[config.mk]
export PLATFORM = ihp-sg13g2
export DESIGN_NAME = seg_display
export DESIGN_NICKNAME = d
export VERILOG_FILES = /design/src/rtl/seg_display.sv
export SDC_FILE = /design/constraint.sdc
export NUM_CORES = 1
export LEC_CHECK = 0
export BUFFER_PORTS_ARGS = -buffer_cell sg13g2_buf_2
export CAP_MARGIN = 30
export CORE_MARGIN = 20
export CORE_UTILIZATION = 41
export CTS_CLUSTER_DIAMETER = 80
export CTS_CLUSTER_SIZE = 4
export DETAILED_ROUTE_END_ITERATION = 7
export SYNTH_ARGS = -nofsm -noshare
export SYNTH_HDL_FRONTEND = slang
export SYNTH_SLANG_ARGS = --single-unit
[constraint.sdc]
create_clock -name clock -period 1.7 [get_ports clock]
set_input_delay 0.255 -clock clock [delete_from_list [all_inputs] [get_ports clock]]
set_output_delay 0.255 -clock clock [all_outputs]
set_load 0.005 [all_outputs]
[src/rtl/seg_display.sv]
// Six-digit multiplexed common-anode hex display fed by the stopwatch counter.
// Optional leading-zero suppression is enabled with `define SEG_DISPLAY_ZERO_BLANK_EN.
module seg_display #(
  parameter logic [15:0] ScanDiv = 16'd50000
) (
  input  logic        clock,
  input  logic        reset,
  input  logic [11:0] inst,
  input  logic        inst_en,
  input  logic [23:0] counter,
  output logic [7:0]  seg,
  output logic [5:0]  an,
  output logic        frozen
);

  localparam logic [3:0] OP_LDC = 4'h1;
  localparam logic [3:0] OP_FRZ = 4'h2;
  localparam logic [3:0] OP_RUN = 4'h3;
  localparam logic [3:0] OP_BLK = 4'h4;

  typedef enum logic {
    RUN    = 1'b0,
    FROZEN = 1'b1
  } mode_t;

  mode_t       mode;
  mode_t       mode_next;
  logic [23:0] value;
  logic [5:0]  blank;
  logic [15:0] presc;
  logic [2:0]  digit;
  logic [3:0]  opcode;
  logic        ldc_cmd;
  logic        blk_cmd;
  logic [3:0]  nib;
  logic [5:0]  sel;
  logic        hide;
  logic        hi_zero;
  logic [7:0]  seg_next;
  logic [5:0]  an_next;

  function automatic logic [7:0] decode(input logic [3:0] n);
    logic [7:0] s;
    case (n)
      4'h0:    s = 8'hC0;
      4'h1:    s = 8'hF9;
      4'h2:    s = 8'hA4;
      4'h3:    s = 8'hB0;
      4'h4:    s = 8'h99;
      4'h5:    s = 8'h92;
      4'h6:    s = 8'h82;
      4'h7:    s = 8'hF8;
      4'h8:    s = 8'h80;
      4'h9:    s = 8'h90;
      4'hA:    s = 8'h88;
      4'hB:    s = 8'h83;
      4'hC:    s = 8'hC6;
      4'hD:    s = 8'hA1;
      4'hE:    s = 8'h86;
      4'hF:    s = 8'h8E;
      default: s = 8'hFF;
    endcase
    return s;
  endfunction

  assign opcode  = inst[11:8];
  assign ldc_cmd = inst_en && (opcode == OP_LDC);
  assign blk_cmd = inst_en && (opcode == OP_BLK);

  // Mode next-state from FRZ/RUN commands
  always_comb begin
    mode_next = mode;
    if (inst_en) begin
      case (opcode)
        OP_FRZ:  mode_next = FROZEN;
        OP_RUN:  mode_next = RUN;
        default: mode_next = mode;
      endcase
    end else begin
      mode_next = mode;
    end
  end

  // Mode, value, blank mask and scan position state
  always_ff @(posedge clock) begin
    if (!reset) begin
      mode   <= RUN;
      frozen <= 1'b0;
      value  <= 24'h000000;
      blank  <= 6'h00;
      presc  <= 16'h0000;
      digit  <= 3'd0;
    end else begin
      mode   <= mode_next;
      frozen <= (mode_next == FROZEN);
      if ((mode == RUN) || ldc_cmd) begin
        value <= counter;
      end
      if (blk_cmd) begin
        blank <= inst[5:0];
      end
      if (presc == (ScanDiv - 16'd1)) begin
        presc <= 16'h0000;
        digit <= (digit == 3'd5) ? 3'd0 : (digit + 3'd1);
      end else begin
        presc <= presc + 16'd1;
      end
    end
  end

  // Select the active nibble and anode, and decide whether the slot is hidden
  always_comb begin
    nib     = 4'h0;
    sel     = 6'b000000;
    hi_zero = 1'b0;
    case (digit)
      3'd0: begin nib = value[3:0];   sel = 6'b000001; hi_zero = 1'b0;                   end
      3'd1: begin nib = value[7:4];   sel = 6'b000010; hi_zero = (value[23:4]  == 20'h0); end
      3'd2: begin nib = value[11:8];  sel = 6'b000100; hi_zero = (value[23:8]  == 16'h0); end
      3'd3: begin nib = value[15:12]; sel = 6'b001000; hi_zero = (value[23:12] == 12'h0); end
      3'd4: begin nib = value[19:16]; sel = 6'b010000; hi_zero = (value[23:16] == 8'h0);  end
      3'd5: begin nib = value[23:20]; sel = 6'b100000; hi_zero = (value[23:20] == 4'h0);  end
      default: begin nib = 4'h0; sel = 6'b000000; hi_zero = 1'b0; end
    endcase
`ifdef SEG_DISPLAY_ZERO_BLANK_EN
    hide = ((blank & sel) != 6'h00) || hi_zero;
`else
    hide = ((blank & sel) != 6'h00);
`endif
    if (hide) begin
      an_next  = 6'h3F;
      seg_next = 8'hFF;
    end else begin
      an_next  = ~sel;
      seg_next = decode(nib);
    end
  end

  // Registered display drive
  always_ff @(posedge clock) begin
    if (!reset) begin
      seg <= 8'hFF;
      an  <= 6'h3F;
    end else begin
      seg <= seg_next;
      an  <= an_next;
    end
  end

endmodule

# Word-level counts from Yosys, hierarchy flattened
# Memory sizes are Yosys's and may differ from the RTL's. A register that Yosys moved wholly into a read port is not among the register bits.
# Index checks and enable logic that the tools add are counted.
# totals
output_inout_bits	15
input_bits	39
mem_bits_rw	0
latch_bits	0
mem_count	1
romBits	112
register_bits	64
# op_classes
eq_ne	10
reduce_logical	9
n_addsub	2
shift	0
multipliers	0
div	0
bitwise	4
order_cmp	0
mux	4
# mem_list
memory	depth	width	read_ports	rd_clocked_by_memory_dff	wr	line	rtl
(no name shown)	16	7	1	1	0	44	case (n)
# ops
cell	count
6-bit one-hot mux with 6 select lines	1
4-bit one-hot mux with 6 select lines	1
16-bit by 1-bit adder with 16-bit output (second input constant)	1
16-bit == test (second input constant)	1
4-bit by 2-bit == test with 1-bit output (second input constant)	2
6-bit AND	1
3-bit by 2-bit == test with 1-bit output (second input constant)	2
3-bit == test (second input constant)	2
6-bit NOT	1
6-bit nonzero test	1
4-bit by 1-bit == test with 1-bit output (second input constant)	1
4-bit by 3-bit == test with 1-bit output (second input constant)	1
2-bit OR reduction	2
3-bit by 1-bit adder with 3-bit output (second input constant)	1
3-bit by 1-bit == test with 1-bit output (second input constant)	1
3-bit zero test	1
3-bit two-way mux	1
1-bit logical AND	2
1-bit NOT	2
1-bit one-hot mux with 2 select lines	1
2-bit AND reduction	1
2-bit nonzero test	1
1-bit logical OR	1

# Depth between registers and ports, before layout
# Gate-level depths: netlist of run 1.
# logic_depth
ltp_word	5
depth_mapped	9
ltp_nobuf	6

# Worst setup path after synthesis of run 1
# Ideal clock, no wire load.
# synth_timing
kind	flip-flop to flip-flop
from	register presc[1]
to	register presc[15]
slack_ns	0.429
setup_ns	0.120
stages_incl_launch_ff	8
t_arrival_ns	1.151
period_less_slack_ns	1.271
path_buffers	1
cell_sequence	dfrbpq_1 > and4_1 > buf_4 > nand4_1 > nor3_2 > nand4_1 > xor2_1 > nor2_2
# synth_between
elab_chain_len	2
# synth_rtl
element	line	rtl
from (decl)	30	logic [15:0] presc;
from (signal assigned)	106	presc <= presc + 16'd1;
branches (longest 2 deep; another with 16-bit by 1-bit adder with 16-bit output)	-	
# Several ways; the timed one is not identified.
# A chain may end at the register's enable or synchronous reset.

# Worst setup path in the final report of run 1
# layout_timing
from	register digit[2]
to	register seg[3]
# layout_between
elab_chain_len	5
# layout_rtl
element	line	rtl
from (decl)	31	logic [2:0] digit;
from (signal assigned)	104	digit <= (digit == 3'd5) ? 3'd0 : (digit + 3'd1);
3-bit == test, or another cell as far along	116	case (digit)
6-bit one-hot mux with 6 select lines	116	
6-bit AND	128	hide = ((blank & sel) != 6'h00);
6-bit nonzero test	128	
2-bit OR reduction (no source line)	-	
to (decl)	11	output logic [7:0] seg,
# Parallel ways exist; a longest one is shown, timed or not.

==> results of run 1 <==
## metal layers
layer   up-vias  global-route usage (%)  share of wire (%)
Metal3       43                    8.27                 41
Metal4        3                       0                1.9
Metal1     1280                       -                  -
Metal2      967                    14.6                 57
Metal5        -                       0              0.053
## flip-flops by register name, summed over array words and instances (netlist names)
register and cells:
value 24, an 6, mode 1, seg 7, blank 6, presc 16, digit 3
## Yosys cell counts
cell type	n	area [um2]
inv_1	5	27.2
a21oi_1	13	118
and4_1	3	43.5
xnor2_1	11	160
xor2_1	8	116
buf_4	2	29.0
nand2_1	24	174
or2_1	6	54.4
or3_1	1	12.7
buf_2	8	72.6
nand4_1	3	32.7
nor2_1	24	174
nor3_1	2	18.1
o21ai_1	8	72.6
and2_2	1	10.9
nor3_2	1	16.3
and2_1	38	345
a21o_1	1	12.7
nand2b_1	14	127
nand3b_1	1	12.7
nand3_1	10	90.7
nor2_2	1	10.9
nor2b_1	6	54.4
tiehi	1	7.26
nor4_1	1	10.9
a221oi_1	3	43.5
mux2_1	40	726
and3_2	1	12.7
dfrbpq_1	63	3090
buf_1	9	65.3
## cell usage in the layout, fill, tap and decap left out, types with 3 or more instances in the layout
cell      instances
nand2b_1         14
dfrbpq_1         63
mux2_1           40
buf_8            16
and4_1            3
buf_2            53
nor2_1           24
and2_1           38
a21oi_1          13
nor2b_1           6
inv_1             6
xnor2_1          11
tiehi            64
xor2_1            8
nand2_1          24
o21ai_1           8
a221oi_1          3
buf_1            20
nand3_1          10
or2_1             6
nand4_1           3
## critical path: stages, from the launching register on
cell	delay [ns]
dfrbpq_1	0.25
buf_2	0.13
nand2b_1	0.07
nand3_1	0.08
a221oi_1	0.32
buf_2	0.21
and2_1	0.13
o21ai_1	0.07
o21ai_1	0.09
## final cells by class
cell class / count / area, um2 / share of cell area (%)
clock buffer: 17 / 392 / 5.56
clock inverter: 1 / 5.44 / 0.0772
inverter: 5 / 27.2 / 0.386
multi-input combinational: 221 / 2450 / 34.7
sequential: 63 / 3090 / 43.8
tie: 64 / 464 / 6.59
timing repair buffer: 73 / 626 / 8.88
## through the flow
stage	setup WS [ns]	hold slack (ns)	util (%)	cells
3_5_place_dp	0.229	0.310	49.7	426
6_report	0.223	0.144	52.7	444
4_1_cts	0.211	0.124	52.7	444
5_1_grt	0.0702	0.122	52.7	444
3_3_place_gp	0.273	0.301	49.7	426
2_1_floorplan	0.429	0.281	-	372
## report_power, final
part           internal (uW)  switching, uW
clock                    709            394
combinational           90.9           83.5
sequential              2040           17.8
## how the worst max path moves through the flow
| stage | to | slack [ns] | depth (start not counted) |
|---|---|---|---|
| after floorplan | presc[15] | 0.43 | 7 |
| after global placement | seg[4] | 0.27 | 8 |
| after detailed placement | seg[3] | 0.23 | 8 |
| after CTS | seg[3] | 0.21 | 8 |
| after global routing | seg[5] | 0.07 | 8 |
| final | seg[3] | 0.22 | 8 |
## kinds of logic after synthesis
kind of cell | synth area share (%)
AOI/OAI and AO/OA | 4.30
xor gates and xnor gates | 4.81
muxes | 12.7
buffers and inverters | 3.38
DFF | 53.8
and+or+nand+nor | 20.9
other | 0.127
==> flow_metrics.env, run 1 <==
export IMPL_p_per_area_nw_per_um2=473
export IMPL_synth_area_um2=5740
export IMPL_layout_drive_gt1_share_pct=16.7
export IMPL_ys_ff_latch=63
export IMPL_critPathCaptureType="flip-flop"
export IMPL_die_height_um=158
export IMPL_syn_instance_count=309
export IMPL_place_area_um2=6650
export IMPL_rr_worst_depth=8
export IMPL_clock_sinks=63
export IMPL_hp_class="in2reg"
export IMPL_rr_startpoint="digit[2]"
export IMPL_final_antenna_net_count=0
export IMPL_avgSynthCellArea_um2=18.6
export IMPL_fin_skew_ns=0.00414
export IMPL_reg2reg_to="seg[3]"
export IMPL_antenna_found_initial=0
export IMPL_whs_path_depth=2
export IMPL_fillers=761
export IMPL_whs_endpoint="digit[1]"
export IMPL_r2r_setup_slack_ns=0.22
export IMPL_violations="max-fanout violations"
export IMPL_setup_tns_ns=0
export IMPL_status="complete, but fails checks"
export IMPL_hp_start="reset"
export IMPL_tap_cells=0
export IMPL_yosysSeqAreaShare_pct=53.8
export IMPL_drv_fanout=1
export IMPL_worst_pin_slew_ns=0.352
export IMPL_grt_pass1_wl_um=15000
export IMPL_finalPower_uw=3330
export IMPL_first_pass_iters=4
export IMPL_setup_violations_final=0
export IMPL_area_growth_pct=22.9
export IMPL_dp_hpwl_um=7570
export IMPL_worstSetupPathType="reg2reg"
export IMPL_p_leak_uw=0.432
export IMPL_cts_tree="built"
export IMPL_ioPinCount=54
export IMPL_fin_area_um2=7050
export IMPL_drtIter0Drc=107
export IMPL_routed_via_density=5.16
export IMPL_cts_hold_buf=0
export IMPL_hold_viol_final=0
export IMPL_grt_usage_pct=5.55
export IMPL_place_congestion=0.482
export IMPL_post_route_min_period_ns=1.48
export IMPL_wl_metal3_um=3850
export IMPL_cts_resized=0
export IMPL_startpoint="digit[2]"
export IMPL_finalWirelength_um=9460
export IMPL_wl_metal2_um=5420
export IMPL_period_share_pct=86.9
export IMPL_crit_path_max_fanout=8
export IMPL_peakVddDrop_v=0.0118
export IMPL_portBuffers=50
export IMPL_dieArea_um2=25100
export IMPL_core_area_um2=13400
export IMPL_route_metal4_wl_um=184
export IMPL_root_buffer="buf_4"
export IMPL_drc=0
export IMPL_die_w_um=158
export IMPL_gr_total_overflow=0
export IMPL_slew_violations=0
export IMPL_vias=2293
export IMPL_wl_per_cell_um=21.3
export IMPL_cts_setup_buffers=0
export IMPL_final_nets=484
export IMPL_yosys_warnings=1
export IMPL_num_rows=30
export IMPL_grt_max_degree=17
export IMPL_clkTransAtPathRegs_ns=0.03
export IMPL_ys_types=30
export IMPL_fmax_ghz=0.677
export IMPL_arrival_ns=1.67
export IMPL_diodes=0
export IMPL_relSlewSlack_pct=86.0
export IMPL_start_kind="flip-flop"
export IMPL_worstPathRequired_ns=1.90
export IMPL_numCtsBuffers=17
export IMPL_grt_pass1_vias=2393
export IMPL_cap_violations=0
export IMPL_rsz0062_at_grt="no"
export IMPL_start_util_pct=42.8
export IMPL_cts_buffer_depth=2
export IMPL_htree_levels=4
export IMPL_clock_latency_ns=0.33
(Power assumes the default switching activity.)
==> run 2: changes to the inputs <==
Clock period 1.7 ns to 1.5 ns, I/O delays scaled along.
==> flow_metrics.env, run 2 (synthesis gave the netlist of run 1 again) <==
export IMPL_whs_endpoint="blank[1]"
export IMPL_setup_violations_final=0
export IMPL_crit_path_max_fanout=7
export IMPL_slowest_delay_ns=0.24
export IMPL_fillers=747
export IMPL_worstPathRequired_ns=1.71
export IMPL_clkTransAtPathRegs_ns=0.03
export IMPL_period_share_pct=91.9
export IMPL_grt_usage_pct=5.36
export IMPL_route_metal4_wl_um=157
export IMPL_p_leak_uw=0.430
export IMPL_die_w_um=158
export IMPL_rsz0062_at_grt="no"
export IMPL_clock_latency_ns=0.33
export IMPL_most_common_layout_cells="tiehi (64), dfrbpq_1 (63), buf_2 (54), mux2_1 (40), and2_1 (38)"
export IMPL_worst_pin_slew_ns=0.328
export IMPL_r2r_setup_slack_ns=0.12
export IMPL_wl_per_cell_um=20.9
export IMPL_vias=2215
export IMPL_rr_worst_depth=9
export IMPL_drtIter0Drc=76
export IMPL_p_per_area_nw_per_um2=530
export IMPL_hp_class="in2reg"
export IMPL_first_pass_iters=4
export IMPL_area_growth_pct=24.4
export IMPL_cts_resized=0
export IMPL_cap_violations=0
export IMPL_critPathCaptureType="flip-flop"
export IMPL_path_delay_family="buffers and inverters"
export IMPL_post_route_min_period_ns=1.38
export IMPL_num_rows=30
export IMPL_drv_fanout=1
export IMPL_largest_register="value"
export IMPL_peakVddDrop_v=0.00920
export IMPL_ioPinCount=54
export IMPL_worstSetupPathType="reg2reg"
export IMPL_final_antenna_net_count=0
export IMPL_layout_drive_gt1_share_pct=17.3
export IMPL_finalPower_uw=3790
export IMPL_final_nets=490
export IMPL_largest_reg_flops=24
export IMPL_drc=0
export IMPL_hp_start="reset"
export IMPL_grt_pass1_vias=2367
export IMPL_rr_startpoint="digit[0]"
export IMPL_fin_skew_ns=0.00450
export IMPL_grt_max_degree=17
export IMPL_crit_chain="buf_1, nand2b_1, a21oi_1, a221oi_1, buf_2, buf_1, or2_1, a21oi_1, or3_1"
export IMPL_fin_util_pct=53.3
export IMPL_finalWirelength_um=9400
export IMPL_root_buffer="buf_4"
export IMPL_arrival_ns=1.59
export IMPL_wl_metal2_um=5430
export IMPL_hold_viol_final=0
export IMPL_start_kind="flip-flop"
export IMPL_cts_tree="built"
export IMPL_relSlewSlack_pct=86.9
export IMPL_dieArea_um2=25100
export IMPL_start_util_pct=42.8
export IMPL_final_common_cell="tiehi"
export IMPL_dp_hpwl_um=7430
export IMPL_core_area_um2=13400
export IMPL_hold_ws_ns=0.0992
export IMPL_diodes=0
export IMPL_tap_cells=0
export IMPL_slew_violations=0
export IMPL_portBuffers=50
export IMPL_cts_hold_buf=0
export IMPL_violations="max-fanout violations"
export IMPL_htree_levels=4
export IMPL_pre_cts_ws_ns=0.0739
export IMPL_cts_buffer_depth=2
export IMPL_numCtsBuffers=17
export IMPL_setup_tns_ns=0
export IMPL_slowest_stage="dfrbpq_1"
export IMPL_path_buf_inv=3
export IMPL_whs_path_depth=2
export IMPL_antenna_found_initial=0
export IMPL_setup_slack_ns=0.121
export IMPL_grt_pass1_wl_um=14700
export IMPL_top_regs="value (24), presc (16), seg (7)"
export IMPL_place_congestion=0.482
export IMPL_clock_sinks=63
export IMPL_routed_via_density=4.92
export IMPL_wl_metal3_um=3820
export IMPL_fmax_ghz=0.725
export IMPL_gr_total_overflow=0
export IMPL_reg2reg_to="seg[4]"
export IMPL_die_height_um=158
export IMPL_status="complete, but fails checks"
## run 2: cell count changes in the layout (fill, tap and decap cells not counted), sizes merged
cell  before  now
buf       90   96
## run 2: metrics by stage
step,cell area (um2),std cells
global route,7140,450
finish,7140,450
floorplan,6190,372
CTS,7110,447
global placement,6710,429
detailed placement,6710,429
## run 2: worst max-delay path by stage
| stage | startpoint | depth (start not counted) | slack, ns | endpoint |
|---|---|---|---|---|
| floorplan | presc[1] | 7 | 0.23 | presc[15] |
| global placement | digit[2] | 8 | 0.09 | seg[4] |
| detailed placement | digit[2] | 8 | 0.07 | seg[4] |
| CTS | digit[2] | 8 | 0.06 | seg[4] |
| global route | digit[2] | 8 | 0.02 | seg[6] |
| finish | digit[0] | 9 | 0.12 | seg[4] |
## run 2: final cells by class
| class | instances | area [um2] | area share (%) |
|---|---|---|---|
| tie | 64 | 464 | 6.51 |
| multi-input combinational | 221 | 2450 | 34.3 |
| inverter | 5 | 27.2 | 0.381 |
| clock inverter | 1 | 5.44 | 0.0763 |
| sequential | 63 | 3090 | 43.2 |
| timing repair buffer | 79 | 711 | 9.97 |
| clock buffer | 17 | 392 | 5.49 |
## run 2: timing repair
action	in CTS	in global routing
setup endpoints to repair	0	7
setup buffers	0	3
endpoints found under the hold margin	0	0
## run 2: report_power, final
part / internal [uW] / total (uW) / switching (uW)
clock: 803 / 1260 / 452
sequential: 2310 / 2330 / 20.1
combinational: 108 / 202 / 94.4
total: 3220 / 3790 / 567
## run 2: metal layers
| metal | part of all wire (%) | GRT usage, % | up-vias |
|---|---|---|---|
| Metal2 | 58 | 13.9 | 904 |
| Metal5 | 0 | 0 | - |
| Metal4 | 1.7 | 0 | 0 |
| Metal3 | 41 | 8.14 | 21 |
| Metal1 | - | - | 1290 |
==> run 3: changes to the inputs <==
Settings changed: CORE_MARGIN 20 to unset, HOLD_SLACK_MARGIN set to 0.15.
==> flow_metrics.env, run 3 (synthesis gave the netlist of run 1 again) <==
export IMPL_grt_usage_pct=5.87
export IMPL_relSlewSlack_pct=86.7
export IMPL_gr_total_overflow=0
export IMPL_ioPinCount=54
export IMPL_fmax_ghz=0.684
export IMPL_rsz0062_at_grt="no"
export IMPL_largest_register="value"
export IMPL_grt_max_degree=17
export IMPL_core_area_um2=13300
export IMPL_p_per_area_nw_per_um2=507
export IMPL_finalWirelength_um=9650
export IMPL_diodes=0
export IMPL_status="complete, but fails checks"
export IMPL_fin_skew_ns=0.00492
export IMPL_grt_pass1_vias=2485
export IMPL_cts_tree="built"
export IMPL_root_buffer="buf_4"
export IMPL_worstSetupPathType="in2reg"
export IMPL_arrival_ns=1.68
export IMPL_cts_buffer_depth=2
export IMPL_post_route_min_period_ns=1.46
export IMPL_drc=0
export IMPL_worstPathRequired_ns=1.72
export IMPL_wl_metal2_um=5570
export IMPL_critPathCaptureType="flip-flop"
export IMPL_tap_cells=0
export IMPL_area_growth_pct=31.7
export IMPL_hold_viol_final=0
export IMPL_first_pass_iters=4
export IMPL_setup_slack_ns=0.0385
export IMPL_worst_pin_slew_ns=0.333
export IMPL_peakVddDrop_v=0.0112
export IMPL_start_util_pct=43.0
export IMPL_dieArea_um2=23500
export IMPL_finalPower_uw=3830
export IMPL_layout_drive_gt1_share_pct=16.6
export IMPL_vias=2418
export IMPL_crit_chain="dlygate4sd3_1, buf_2, nor2_1, nand3_1, mux2_1, and2_1, dlygate4sd3_1"
export IMPL_slew_violations=0
export IMPL_antenna_found_initial=0
export IMPL_setup_tns_ns=0
export IMPL_wl_per_cell_um=20.3
export IMPL_period_share_pct=97.4
export IMPL_dp_cells=431
export IMPL_crit_top_cell="dlygate4sd3_1"
export IMPL_place_area_um2=6740
export IMPL_drtIter0Drc=90
export IMPL_grt_pass1_wl_um=15400
export IMPL_die_w_um=153
export IMPL_fin_area_um2=7560
export IMPL_slowest_stage="dlygate4sd3_1"
export IMPL_num_rows=30
export IMPL_crit_path_max_fanout=6
export IMPL_whs_path_depth=3
export IMPL_htree_levels=4
export IMPL_cap_violations=0
export IMPL_clock_latency_ns=0.33
export IMPL_drv_fanout=1
export IMPL_die_height_um=153
export IMPL_top_regs="value (24), presc (16), seg (7)"
export IMPL_slowest_delay_ns=0.36
export IMPL_hp_class="in2reg"
export IMPL_start_kind="primary input"
export IMPL_portBuffers=50
export IMPL_p_leak_uw=0.410
export IMPL_place_congestion=0.469
export IMPL_violations="max-fanout violations"
export IMPL_final_common_cell="tiehi"
export IMPL_most_common_layout_cells="tiehi (64), dfrbpq_1 (63), buf_2 (54), mux2_1 (40), and2_1 (38)"
export IMPL_setup_violations_final=0
export IMPL_clock_sinks=63
export IMPL_fin_cells=475
export IMPL_pre_cts_ws_ns=0.130
export IMPL_route_metal4_wl_um=158
export IMPL_largest_reg_flops=24
export IMPL_rr_worst_depth=7
export IMPL_clkTransAtPathRegs_ns=0.03
export IMPL_final_nets=515
export IMPL_routed_via_density=5.09
export IMPL_wl_metal3_um=3920
export IMPL_final_antenna_net_count=0
export IMPL_dp_hpwl_um=7350
export IMPL_numCtsBuffers=17
[run 3: worst paths after layout]
check | start | endpoint | slack (ns)
setup / recovery | inst[8] | blank[1] | 0.04
hold / removal | inst[4] | blank[4] | 0.16
setup reg to reg | digit[0] | seg[0] | 0.10
hold reg to reg | presc[0] | presc[0] | 0.31
[run 3: cell type report]
cell class	count	area (um2)
fill	719	5780
sequential	63	3090
multi-input combinational	221	2450
timing repair buffer	104	1130
tie	64	464
clock buffer	17	392
inverter	5	27.2
clock inverter	1	5.44
[run 3: timing repair]
| action | in CTS | in global routing |
|---|---|---|
| endpoints found under the setup margin | 0 | 2 |
| gates resized for setup | 0 | 2 |
| hold buffers | 16 | 9 |
| endpoints found under the hold margin | 15 | 9 |
| setup buffers | 0 | 1 |
[run 3: worst max-delay path, delay by kind of cell]
kind                   cells  cell delay [ns]
buffers and inverters      3             0.80
and+or+nand+nor            3             0.45
muxes                      1             0.21
[run 3: power by group]
part / internal (uW) / switching, uW
sequential: 2310 / 20.4
clock: 804 / 456
combinational: 142 / 101
total: 3250 / 577
[run 3: per-stage QoR]
| stage | hold WS [ns] | util (%) |
|---|---|---|
| after global placement | 0.303 | 50.5 |
| after global routing | 0.150 | 56.7 |
| after CTS | 0.150 | 55.5 |
| after floorplan | 0.281 | - |
| final | 0.161 | 56.7 |
| after detailed placement | 0.306 | 50.5 |
[run 3: layer usage]
layer | global-route usage, % | vias to the layer above | part of all wire [%]
Metal1 | - | 1346 | -
Metal2 | 15.6 | 1030 | 58
Metal3 | 8.66 | 40 | 41
Metal4 | 0 | 2 | 1.6
Metal5 | 0 | - | 0.073
